[src/rtl/button_debounce.sv]
// Debounces one raw push-button: 2-flop synchronizer feeding a 4-state stability FSM.
// Latency: 3 + STABLE_CNT clk edges from input change to db_level/pulse update.
// Backpressure: none; outputs are free-running registered levels and pulses.
module button_debounce #(
    parameter int STABLE_CNT = 1_000_000,
    parameter int CNT_W      = $clog2(STABLE_CNT + 1)
) (
    input  logic clk,
    input  logic reset,
    input  logic btn_in,
    output logic db_level,
    output logic db_press,
    output logic db_release
);

    typedef enum logic [1:0] {
        LOW    = 2'd0,
        WAIT_H = 2'd1,
        HIGH   = 2'd2,
        WAIT_L = 2'd3
    } state_t;

    localparam logic [CNT_W-1:0] CNT_MAX = CNT_W'(STABLE_CNT - 1);

    logic             meta;
    logic             sync_q;
    state_t           state;
    state_t           state_nxt;
    logic [CNT_W-1:0] cnt;
    logic [CNT_W-1:0] cnt_nxt;
    logic             level_nxt;
    logic             press_nxt;
    logic             release_nxt;

    always_ff @(posedge clk) begin
        if (reset) begin
            meta       <= 1'b0;
            sync_q     <= 1'b0;
            state      <= LOW;
            cnt        <= '0;
            db_level   <= 1'b0;
            db_press   <= 1'b0;
            db_release <= 1'b0;
        end else begin
            meta       <= btn_in;
            sync_q     <= meta;
            state      <= state_nxt;
            cnt        <= cnt_nxt;
            db_level   <= level_nxt;
            db_press   <= press_nxt;
            db_release <= release_nxt;
        end
    end

    always_comb begin
        state_nxt   = state;
        cnt_nxt     = cnt;
        press_nxt   = 1'b0;
        release_nxt = 1'b0;
        case (state)
            LOW: begin
                if (sync_q) begin
                    state_nxt = WAIT_H;
                    cnt_nxt   = '0;
                end
            end
            WAIT_H: begin
                // a single low sample aborts the attempt; the next one restarts at 0
                if (!sync_q) begin
                    state_nxt = LOW;
                end else if (cnt == CNT_MAX) begin
                    state_nxt = HIGH;
                    press_nxt = 1'b1;
                end else begin
                    cnt_nxt = cnt + CNT_W'(1);
                end
            end
            HIGH: begin
                if (!sync_q) begin
                    state_nxt = WAIT_L;
                    cnt_nxt   = '0;
                end
            end
            WAIT_L: begin
                if (sync_q) begin
                    state_nxt = HIGH;
                end else if (cnt == CNT_MAX) begin
                    state_nxt   = LOW;
                    release_nxt = 1'b1;
                end else begin
                    cnt_nxt = cnt + CNT_W'(1);
                end
            end
            default: begin
                state_nxt = LOW;
            end
        endcase
        level_nxt = (state_nxt == HIGH) || (state_nxt == WAIT_L);
    end

endmodule
[config.mk]
export PLATFORM = ihp-sg13g2
export DESIGN_NAME = button_debounce
export DESIGN_NICKNAME = d
export VERILOG_FILES = /design/src/rtl/button_debounce.sv
export SDC_FILE = /design/constraint.sdc
export NUM_CORES = 1
export LEC_CHECK = 0
export CAP_MARGIN = 15
export CORE_MARGIN = 35
export CORE_UTILIZATION = 60
export DETAILED_ROUTE_END_ITERATION = 10
export DONT_BUFFER_PORTS = 1
export PLACE_DENSITY = 0.81
export REMOVE_ABC_BUFFERS = 1
export SLEW_MARGIN = 15
export SYNTH_ARGS = -nofsm -noshare
export SYNTH_HDL_FRONTEND = slang
export SYNTH_SLANG_ARGS = --single-unit
[constraint.sdc]
create_clock -name clk -period 1.25 [get_ports clk]
set_input_delay 0 -clock clk [delete_from_list [all_inputs] [get_ports clk]]
set_output_delay 0 -clock clk [all_outputs]
set_load 0.05 [all_outputs]
Word level (Yosys, flattened, before mapping)
Index checks and enable logic that the tools add are counted.
Word-level totals
  register bits: 27
  output and inout bits: 3
Cells by class
  add/subtract/negate cells: 1
  equality and inequality tests: 10
  multiplexer cells: 14
  bitwise operators: 3
  reductions and logical operators: 5
Operators with widths (number)
  20-bit two-way mux: 5
  20-bit one-hot mux with 4 select lines: 1
  20-bit by 1-bit adder with 20-bit output, second input constant: 1
  20-bit equality test, second input constant: 1
  2-bit two-way mux: 6
  2-bit equality test, second input constant: 4
  2-bit != test, second input constant: 4
  2-bit one-hot mux with 4 select lines: 1
  3-bit OR reduction: 2
  4-bit AND reduction: 1
  1-bit NOT: 3
  2-bit by 1-bit equality test with 1-bit output, second input constant: 1
  2-bit logical NOT: 1
  1-bit logical OR: 1
  1-bit two-way mux: 1

Logic depth before layout (Yosys ltp)
Gate-level depths: netlist (run 1).
  word-level depth: 6
  mapped depth: 6
  depth with buffers taken out: 5

Least setup slack after synthesis (run 1)
No wires, ideal clock.
  path kind: flip-flop to flip-flop
  from: register db_level (netlist name)
  to: register cnt[18]
  setup time: 0.123 ns
  data arrival time: 1.222 ns
  slack: -0.095 ns
  stages on the path, launching flop included: 6
  buffers on the path: 0
  clock period less this slack: 1.345 ns
  cell sequence: dfrbpq_1 > xnor2_1 > nor4_2 > nand3_1 > mux2_1 > nor2_2
RTL lines
  end signal, assigned: RTL line 48  | cnt <= cnt_nxt;
  end, declared: RTL line 29  | logic [CNT_W-1:0] cnt;

Final worst setup path (run 1)
  from: register cnt[1]
  to: register cnt[8]
On the way
  word-level cells in the longest chain between the ends: 4
  elaborated cells between the ends (all ways): 6
RTL lines
  20-bit by 1-bit adder with 20-bit output or 20-bit equality test (tied branches)
  20-bit two-way mux (*): RTL line 71, 87
  20-bit two-way mux (on tied branches): RTL line 85, 69
  20-bit one-hot mux with 4 select lines (*): RTL line 60  | case (state)
Mark *: on every way between the ends. The rest lies on a longest branch, timed or not. The select of a mux whose other input is x is not followed.
A chain may end at the register's enable or synchronous reset.

==> results_dict.tcl, run 1 <==
set metrics [dict create \
    status "finished clean" \
    ys_seq_area_frac 0.533 \
    taps 0 \
    ioPinCount 6 \
    final_common_cell "tiehi" \
    grt-ovfl-total 0 \
    rows 15 \
    crit_type "flop to flop" \
    die_h_microns 133 \
    area_growth_pct 18.2 \
    report.final.slew_viol_count 0 \
    synth_area_sq_mm 0.00239 \
    crit_path_end_kind "flop" \
    cp_max_fo 5 \
    cp.required_ns 1.34 \
    fin_setup_tns_ns 0 \
    remaining_drc_errors 0 \
    core_sq_mm 0.00357 \
    max_freq_mhz 834 \
    power_density_mw_per_mm2 499 \
    route.metal4.wl_microns 78 \
    stdcell_area_sq_mm 0.00283 \
    relSlewSlack 0.888 \
    cts_root_buf "buf_2" \
    post_drt_wl_per_cell_microns 20.2 \
    timing.final.hold_violations 0 \
    via_per_inst 5.82 \
    yosys_warnings 1 \
    path_cells "buf_1 > and4_1 > and2_1 > nand4_1 > or3_1 > a21oi_1" \
    timing.final.crit_share 0.959 \
    syn_area_per_cell_sq_um 17.2 \
    dpl.hpwl_microns 2900 \
    slowest_delay_ns 0.21 \
    placed_cell_area_sq_mm 0.00266 \
    insertion_delay_ns 0.20 \
    drt-total-wl_microns 3800 \
    highest_layer "Metal4" \
    final_nets 191 \
    grt_pass1_vias 1076 \
    power.leakage_nw 60.5 \
    setup_violations 0 \
    grtUsageTotal 0.0287 \
    clock_skew_ns 0.0121 \
    drv_fanout 0 \
    drtIter0Drc 96 \
    hold_class "input port to flop" \
    initial_utilization 0.671 \
    drtPass1Iterations 4 \
    mostFrequentLayoutCells "tiehi, dfrbpq_1, buf_1" \
    grt_max_degree 11 \
    cts_buffers 5 \
    drtAntennaViolNets 0 \
    finalCriticalPeriod_ns 1.20 \
    finalWeightedCongestion 0.461 \
    dieWidth_microns 133 \
    cp.arrival_ns 1.29 \
    vias 1095 \
    cts_max_path_buffers 2 \
    synth.ff_latch_count 26 \
    worst_pin_slew_ns 0.282 \
    cts_tree "done" \
    start_kind "flop" \
    cp_slowest_cell "dfrbpq_1" \
    synthCells 139 \
    ir_drop_uv 2450 \
    htreeDepth 2 \
    grt_first_pass_wirelength_microns 5990 \
    routed-wl-metal3_microns 1440 \
    portBuffers 0 \
    grt_setup_unrepaired "true" \
    antenna_cells 0 \
    post_route_cells_drive_above_1_share 0.112 \
    maxCapViolations 0 \
    grt_antenna_before_repair 0 \
    drt-metal2-wl_microns 2280 \
    dieArea_sq_mm 0.0177 \
    yosysUniqueCellTypes 24 \
    path_clk_slew_ns 0.08 \
    fin_total_pwr_w 0.00141 \
    cts_sinks 26 \
]
-- where the power goes --
group          internal, W  switching, W
logic            0.0000135     0.0000275
clock network    0.0000853      0.000164
registers          0.00112    0.00000187
-- worst max-delay path: cells and delay by family, from the launching register on --
family	cells	cell delay [ns]
buffers and inverters	1	0.12
and+or+nand+nor	4	0.68
DFF	1	0.21
AOI/OAI and AO/OA	1	0.08
-- layer usage --
metal | vias to the layer above | global-route usage
Metal1 | 589 | -
Metal2 | 483 | 0.0760
Metal3 | 23 | 0.0424
Metal4 | 0 | 0
Metal5 | - | 0
-- through the flow --
stage	setup WS (ns)	utilization	instances	hold WS [ns]
finish	0.0512	0.793	188	0.261
global route	-0.0286	0.793	188	0.243
CTS	0.00325	0.777	185	0.239
detailed placement	-0.0110	0.747	175	0.0612
global placement	0.0627	0.747	175	0.0603
floorplan	-0.0909	-	158	0.0527
-- flip-flops by register name, summed over array words and instances (netlist names) --
register	count
db_release	1
meta	1
db_level	1
cnt	20
state	1
db_press	1
sync_q	1
-- synthesized netlist by cell type --
cell,number,share of area
o21ai_1,12,0.046
nand2_1,7,0.021
a21oi_1,13,0.049
nand3b_1,1,0.0053
tiehi,1,0.0030
mux2_1,1,0.0076
nand4_1,9,0.041
dfrbpq_1,26,0.53
nor3_1,3,0.011
and2_1,4,0.015
buf_1,6,0.018
or3_1,7,0.037
nor4_2,1,0.0091
xnor2_1,3,0.018
or4_1,1,0.0061
nor4_1,4,0.018
and4_1,4,0.024
inv_1,4,0.0091
nor2_1,11,0.033
nor2b_1,4,0.015
nor2_2,1,0.0046
xor2_1,6,0.036
nand2b_1,1,0.0038
nand3_1,9,0.034
-- path summary, 6_finish.rpt --
| kind | cells after the start | end | startpoint | slack (ns) |
|---|---|---|---|---|
| worst max register to register | 6 | cnt[8] | cnt[1] | 0.05 |
| worst max-delay path | 6 | cnt[8] | cnt[1] | 0.05 |
| worst min-delay path | 2 | meta | btn_in | 0.26 |
| worst min register to register | 1 | sync_q | meta | 0.28 |
-- area by class of cell --
class | count | area [sq um]
Timing Repair Buffer | 23 | 218
Inverter | 4 | 21.8
Tie cell | 26 | 189
Sequential cell | 26 | 1280
Clock buffer | 5 | 45.4
Fill cell | 144 | 738
Multi-Input combinational cell | 102 | 1060
Clock inverter | 2 | 10.9
-- logic make-up (layout without fill, tap and decap cells) --
kind of cell | Yosys count | in the layout | synth area share
mux | 1 | 1 | 0.00759
flops | 26 | 26 | 0.533
buf+inv | 10 | 34 | 0.0273
simple gates | 67 | 67 | 0.280
other cells | 1 | 26 | 0.00303
compound gates | 25 | 25 | 0.0948
xor+xnor | 9 | 9 | 0.0546
-- repair_timing --
| action | CTS | global route |
|---|---|---|
| endpoints found under the setup margin | 5 | 19 |
| setup buffers | 1 | 2 |
| pin swaps | 3 | 2 |
| gates resized for setup | 2 | 8 |
| endpoints found under the hold margin | 10 | 0 |
| cloned | 0 | 0 |
| hold buffers | 2 | 0 |
(Power assumes the default switching activity.)
==> run 2, diff against run 1 <==
--- a/config.mk
+++ b/config.mk
@@ -5,9 +5,11 @@
 export SDC_FILE = /design/constraint.sdc
 export NUM_CORES = 1
 export LEC_CHECK = 0
+export ABC_CLOCK_PERIOD_IN_PS = 1250
 export CAP_MARGIN = 15
 export CORE_MARGIN = 35
 export CORE_UTILIZATION = 60
+export CTS_BUF_LIST = sg13g2_buf_4
 export DETAILED_ROUTE_END_ITERATION = 10
 export DONT_BUFFER_PORTS = 1
 export PLACE_DENSITY = 0.81
==> run 2 against run 1 <==
Effect of this change:
- routed wire length rose by 1.8%
- sequential share of layout area shrank 0.64 points
- global-route usage grew 0.050 points
- clock skew fell by 0.0022 ns
- hold slack got worse by 0.015 ns
- combinational power is essentially flat
- worst setup slack worse by 0.0072 ns
- cell count rose by 0.53%
- final area rose by 1.2%
- critical endpoint is now cnt[16]
- highest routed layer unchanged
==> results_dict.tcl, run 2 (synthesized netlist as in run 1, its figures left out) <==
set metrics [dict create \
    status "finished clean" \
    cp_slowest_cell "dfrbpq_1" \
    remaining_drc_errors 0 \
    p_comb_frac 0.028 \
    drtIter0Drc 61 \
    min_to "sync_q" \
    ff2ff_setup_slack_ns 0.04 \
    taps 0 \
    cts_root_buf "buf_4" \
    area_growth_pct 19.6 \
    rows 15 \
    via_per_inst 6.02 \
    r2r_cells 6 \
    path_cells "nand3_1 > nor4_2 > buf_2 > nand4_1 > xor2_1 > nor2_1" \
    finalWeightedCongestion 0.461 \
    seqPwrFrac 0.753 \
    pwr-share-clk 0.220 \
    cts_sinks 26 \
    path_clk_slew_ns 0.05 \
    cp.arrival_ns 1.28 \
    timing.final.hold_violations 0 \
    final_nets 192 \
    vias 1138 \
    grt_antenna_before_repair 0 \
    report.final.slew_viol_count 0 \
    timing.final.crit_share 0.965 \
    grt_pass1_vias 1068 \
    crit_type "flop to flop" \
    grt_max_degree 11 \
    hold_path_depth 2 \
    switchingPower_w 0.000206 \
    post_drt_wl_per_cell_microns 20.5 \
    critical_path.top_delay_family "simple AND/OR/NAND/NOR gates" \
    dieWidth_microns 133 \
    slowest_delay_ns 0.25 \
    antenna_cells 0 \
    drv_fanout 0 \
    ir_drop_uv 2770 \
    stdcell_area_sq_mm 0.00286 \
    path_buf_inv 1 \
    max_freq_mhz 829 \
    dpl.hpwl_microns 2900 \
    internal_power_w 0.00129 \
    dieArea_sq_mm 0.0177 \
    fin_setup_tns_ns 0 \
    power.leakage_nw 58.3 \
    largest-register "cnt" \
    cts_buffers 5 \
    drtAntennaViolNets 0 \
    core_sq_mm 0.00357 \
    worst_pin_slew_ns 0.277 \
    cp.required_ns 1.32 \
    cts_max_path_buffers 2 \
    clock_skew_ns 0.00989 \
    grt_first_pass_wirelength_microns 6070 \
    power_density_mw_per_mm2 524 \
    stdcell_count 189 \
    cts_tree "done" \
    mostFrequentLayoutCells "tiehi, dfrbpq_1, buf_1" \
    relSlewSlack 0.889 \
    grtUsageTotal 0.0292 \
    r2r_start "cnt[6]" \
    insertion_delay_ns 0.20 \
    reg2reg_to "cnt[16]" \
    drt-total-wl_microns 3870 \
    maxCapViolations 0 \
    setup_violations 0 \
    finalCriticalPeriod_ns 1.21 \
    dp.cells 175 \
    portBuffers 0 \
    ioPinCount 6 \
    htreeDepth 2 \
    grt_setup_unrepaired "true" \
    grt-ovfl-total 0 \
    fillers 146 \
    swShare 0.137 \
    cp_max_fo 6 \
    largest_reg_flops 20 \
    start_kind "flop" \
    die_h_microns 133 \
    placed_cell_area_sq_mm 0.00266 \
    path_depth 6 \
    post_route_cells_drive_above_1_share 0.106 \
    initial_utilization 0.671 \
    min_from "reset" \
    hold_class "input port to flop" \
    crit_path_end_kind "flop" \
    final_common_cell "tiehi" \
    drtPass1Iterations 4 \
]
==> run 2: changes by cell type in the layout (fill, tap and decap cells not counted), sizes merged <==
| cell | change |
|---|---|
| buf | +1 |
==> run 2: routing by layer <==
layer   track usage  vias up  routed length (microns)
Metal4            0        0                      100
Metal2       0.0780      510                     2290
Metal3       0.0426       33                     1470
Metal5            0        -                        0
Metal1            -      595                        -
==> run 2: stage by stage <==
stage	utilization	hold WS, ns	setup slack [ns]	power, W
6_report	0.802	0.246	0.0440	0.00150
5_1_grt	0.802	0.247	-0.0268	0.00153
4_1_cts	0.785	0.254	0.00761	0.00149
3_5_place_dp	0.747	0.0612	-0.0110	0.00117
3_3_place_gp	0.747	0.0603	0.0627	0.00117
2_1_floorplan	-	0.0527	-0.0909	0.00116
==> run 2: power by group through the flow <==
stage / registers, W / clock network (W) / logic [W]
2_1_floorplan: 0.00114 / 0 / 0.0000196
3_3_place_gp: 0.00114 / 0 / 0.0000302
3_5_place_dp: 0.00114 / 0 / 0.0000309
4_1_cts: 0.00113 / 0.000331 / 0.0000373
5_1_grt: 0.00113 / 0.000360 / 0.0000453
6_report: 0.00113 / 0.000329 / 0.0000412
==> run 2: worst max-delay path by stage <==
| stage | startpoint | to | slack, ns |
|---|---|---|---|
| finish | cnt[6] | cnt[16] | 0.04 |
| global route | cnt[6] | cnt[16] | -0.03 |
| global placement | cnt[2] | cnt[16] | 0.06 |
| floorplan | db_level | cnt[18] | -0.09 |
| detailed placement | cnt[2] | cnt[2] | -0.01 |
| CTS | state[0] | cnt[2] | 0.008 |
==> run 2: final cells by class <==
class                      count  area (sq um)  share of cell area
sequential                    26          1280               0.447
timing repair buffer          24           221              0.0774
inverter                       4          21.8             0.00761
clock inverter                 2          10.9             0.00381
clock buffer                   5          72.6              0.0254
tie                           26           189              0.0660
multi-input combinational    102          1070               0.373
==> run 2: timing repair <==
item / CTS / global route
gates resized for setup: 1 / 7
hold buffers: 2 / 0
pin swaps: 1 / 4
endpoints found under the setup margin: 7 / 17
setup buffers: 1 / 3
endpoints found under the hold margin: 10 / 0
==> run 3, diff against run 2 <==
--- a/config.mk
+++ b/config.mk
@@ -5,9 +5,9 @@
 export SDC_FILE = /design/constraint.sdc
 export NUM_CORES = 1
 export LEC_CHECK = 0
+export ABC_AREA = 1
 export ABC_CLOCK_PERIOD_IN_PS = 1250
 export CAP_MARGIN = 15
-export CORE_MARGIN = 35
 export CORE_UTILIZATION = 60
 export CTS_BUF_LIST = sg13g2_buf_4
 export DETAILED_ROUTE_END_ITERATION = 10
==> run 3 against run 2 <==
Effect of this change:
- the run now ends with negative setup slack unresolved
- synthesized area about the same
- final area increased by 4.3%
- clock skew decreased by 0.0060 ns
- non-clock buffer count increased by 5
- maximum frequency decreased by 5.8%
- utilization decreased by 1.8 points
- register-to-register slack got worse by 0.07 ns
- worst setup slack got worse by 0.074 ns
- die area decreased by 46%
==> results_dict.tcl, run 3 <==
set metrics [dict create \
    yosys_warnings 1 \
    cts_max_path_buffers 2 \
    final_common_cell "nor2_1" \
    seqPwrFrac 0.752 \
    fin_total_pwr_w 0.00150 \
    fillers 168 \
    yosysTopAreaCell "dfrbpq_1" \
    ys_top_cells_by_area "dfrbpq_1, nor2_1, nand2_1" \
    power_density_mw_per_mm2 503 \
    grt_pass1_vias 1139 \
    start_kind "flop" \
    yosys.cell_count.top_type "nor2_1" \
    synth_top_area_frac 0.532 \
    crit_type "flop to flop" \
    drtAntennaViolNets 0 \
    grtUsageTotal 0.0655 \
    switchingPower_w 0.000210 \
    rows 16 \
    post_route_cells_drive_above_1_share 0.183 \
    cts_root_buf "buf_4" \
    timing.final.hold_violations 0 \
    swShare 0.140 \
    power.leakage_nw 63.9 \
    setup_violations 2 \
    yosysUniqueCellTypes 21 \
    drtPass1Iterations 4 \
    portBuffers 0 \
    synthCells 164 \
    grt_antenna_before_repair 0 \
    cts_sinks 26 \
    drt-total-wl_microns 4310 \
    remaining_drc_errors 0 \
    htreeDepth 2 \
    grt-ovfl-total 0 \
    dieWidth_microns 98.2 \
    largest_reg_flops 20 \
    dpl.hpwl_microns 3040 \
    synth_area_sq_mm 0.00239 \
    stdcell_area_sq_mm 0.00298 \
    drv_fanout 0 \
    grt_first_pass_wirelength_microns 6720 \
    final_nets 227 \
    synth_flop_cell "dfrbpq_1" \
    timing.final.crit_share 1.02 \
    grt_max_degree 10 \
    synth.ff_latch_count 26 \
    mostFrequentLayoutCells "nor2_1, buf_1, tiehi" \
    cp_max_fo 6 \
    relSlewSlack 0.893 \
    insertion_delay_ns 0.20 \
    antenna_cells 0 \
    die_h_microns 98.2 \
    status "finished, violations left" \
    cts_buffers 5 \
    placed_cell_area_sq_mm 0.00265 \
    post_drt_wl_per_cell_microns 19.2 \
    initial_utilization 0.629 \
    ys_seq_area_frac 0.532 \
    maxCapViolations 0 \
    largest-register "cnt" \
    ioPinCount 6 \
    report.final.slew_viol_count 0 \
    area_growth_pct 24.6 \
    pre_cts_ws_ns -0.0282 \
    violations "negative setup slack" \
    crit_path_end_kind "flop" \
    via_per_inst 5.52 \
    worst_pin_slew_ns 0.267 \
    ir_drop_uv 4290 \
    finalCriticalPeriod_ns 1.28 \
    max_freq_mhz 782 \
    finish.utilization 0.784 \
    core_sq_mm 0.00380 \
    hold_class "input port to flop" \
    cp.arrival_ns 1.35 \
    clock_skew_ns 0.00393 \
    grt_setup_unrepaired "true" \
    dieArea_sq_mm 0.00963 \
    cts_tree "done" \
    internal_power_w 0.00129 \
    synth.cells.most_frequent "nor2_1, dfrbpq_1, nand2_1" \
    path_clk_slew_ns 0.05 \
    p_comb_frac 0.027 \
    drtIter0Drc 142 \
    cp.required_ns 1.32 \
    pwr-share-clk 0.221 \
    fin_ws_ns -0.0296 \
    syn_area_per_cell_sq_um 14.6 \
    vias 1237 \
    taps 0 \
    finalWeightedCongestion 0.446 \
]
-- run 3: logic make-up (layout without fill, tap and decap cells) --
logic type             Yosys count  in the layout  synth area share
AND/OR/NAND/NOR                104            104             0.372
flip-flops                      26             26             0.532
buffers and inverters           24             59            0.0561
AO/OA/AOI/OAI                    8              8            0.0303
other                            1             26           0.00303
XOR/XNOR                         1              1           0.00607
-- run 3: area by class of cell --
cell class,instances,area (sq um),area share
inverters,23,134,0.0450
multi-input cells,113,1050,0.352
repair buffers,29,229,0.0766
clock inverters,2,10.9,0.00365
clock buffers,5,72.6,0.0243
tie cells,26,189,0.0633
flip-flops and latches,26,1300,0.435
-- run 3: metal layers --
metal	vias to the layer above	wire, microns	global-route usage
Metal5	-	0	0
Metal4	0	303	0
Metal2	536	2490	0.191
Metal1	643	-	-
Metal3	58	1510	0.0847
-- run 3: repair_timing --
action,CTS,global route
setup buffers,3,12
gates resized for setup,3,26
pin swaps,3,13
endpoints found under the hold margin,13,0
endpoints found under the setup margin,2,20
hold buffers,2,0
-- run 3: final timing paths --
path	startpoint	end	slack [ns]	cells after the start
setup / recovery	cnt[3]	cnt[18]	-0.03	10
hold / removal	reset	db_level	0.26	2
setup reg to reg	cnt[3]	cnt[18]	-0.03	10
hold reg to reg	meta	sync_q	0.26	1
-- run 3: power by group through the flow --
| stage | Clock [W] | Sequential (W) | Combinational [W] |
|---|---|---|---|
| 4_1_cts | 0.000337 | 0.00113 | 0.0000350 |
| 3_3_place_gp | 0 | 0.00114 | 0.0000281 |
| 3_5_place_dp | 0 | 0.00114 | 0.0000287 |
| 5_1_grt | 0.000369 | 0.00113 | 0.0000463 |
| 6_report | 0.000331 | 0.00113 | 0.0000412 |
| 2_1_floorplan | 0 | 0.00114 | 0.0000220 |
-- run 3: critical path, cell delays in order (launching register included) --
cell	delay (ns)
dfrbpq_1	0.22
nand2_2	0.08
nor3_2	0.14
buf_1	0.12
nand3_1	0.12
nand2_2	0.13
nor3_2	0.07
buf_1	0.07
nand2_1	0.04
nand2_1	0.07
o21ai_1	0.10
-- run 3: through the flow --
step	cells	TNS, ns	hold slack (ns)
finish	224	-0.0476	0.265
global route	224	-1.49	0.271
CTS	212	0	0.259
floorplan	188	0	0.0528
detailed placement	200	-0.0282	0.0594
global placement	200	0	0.0571
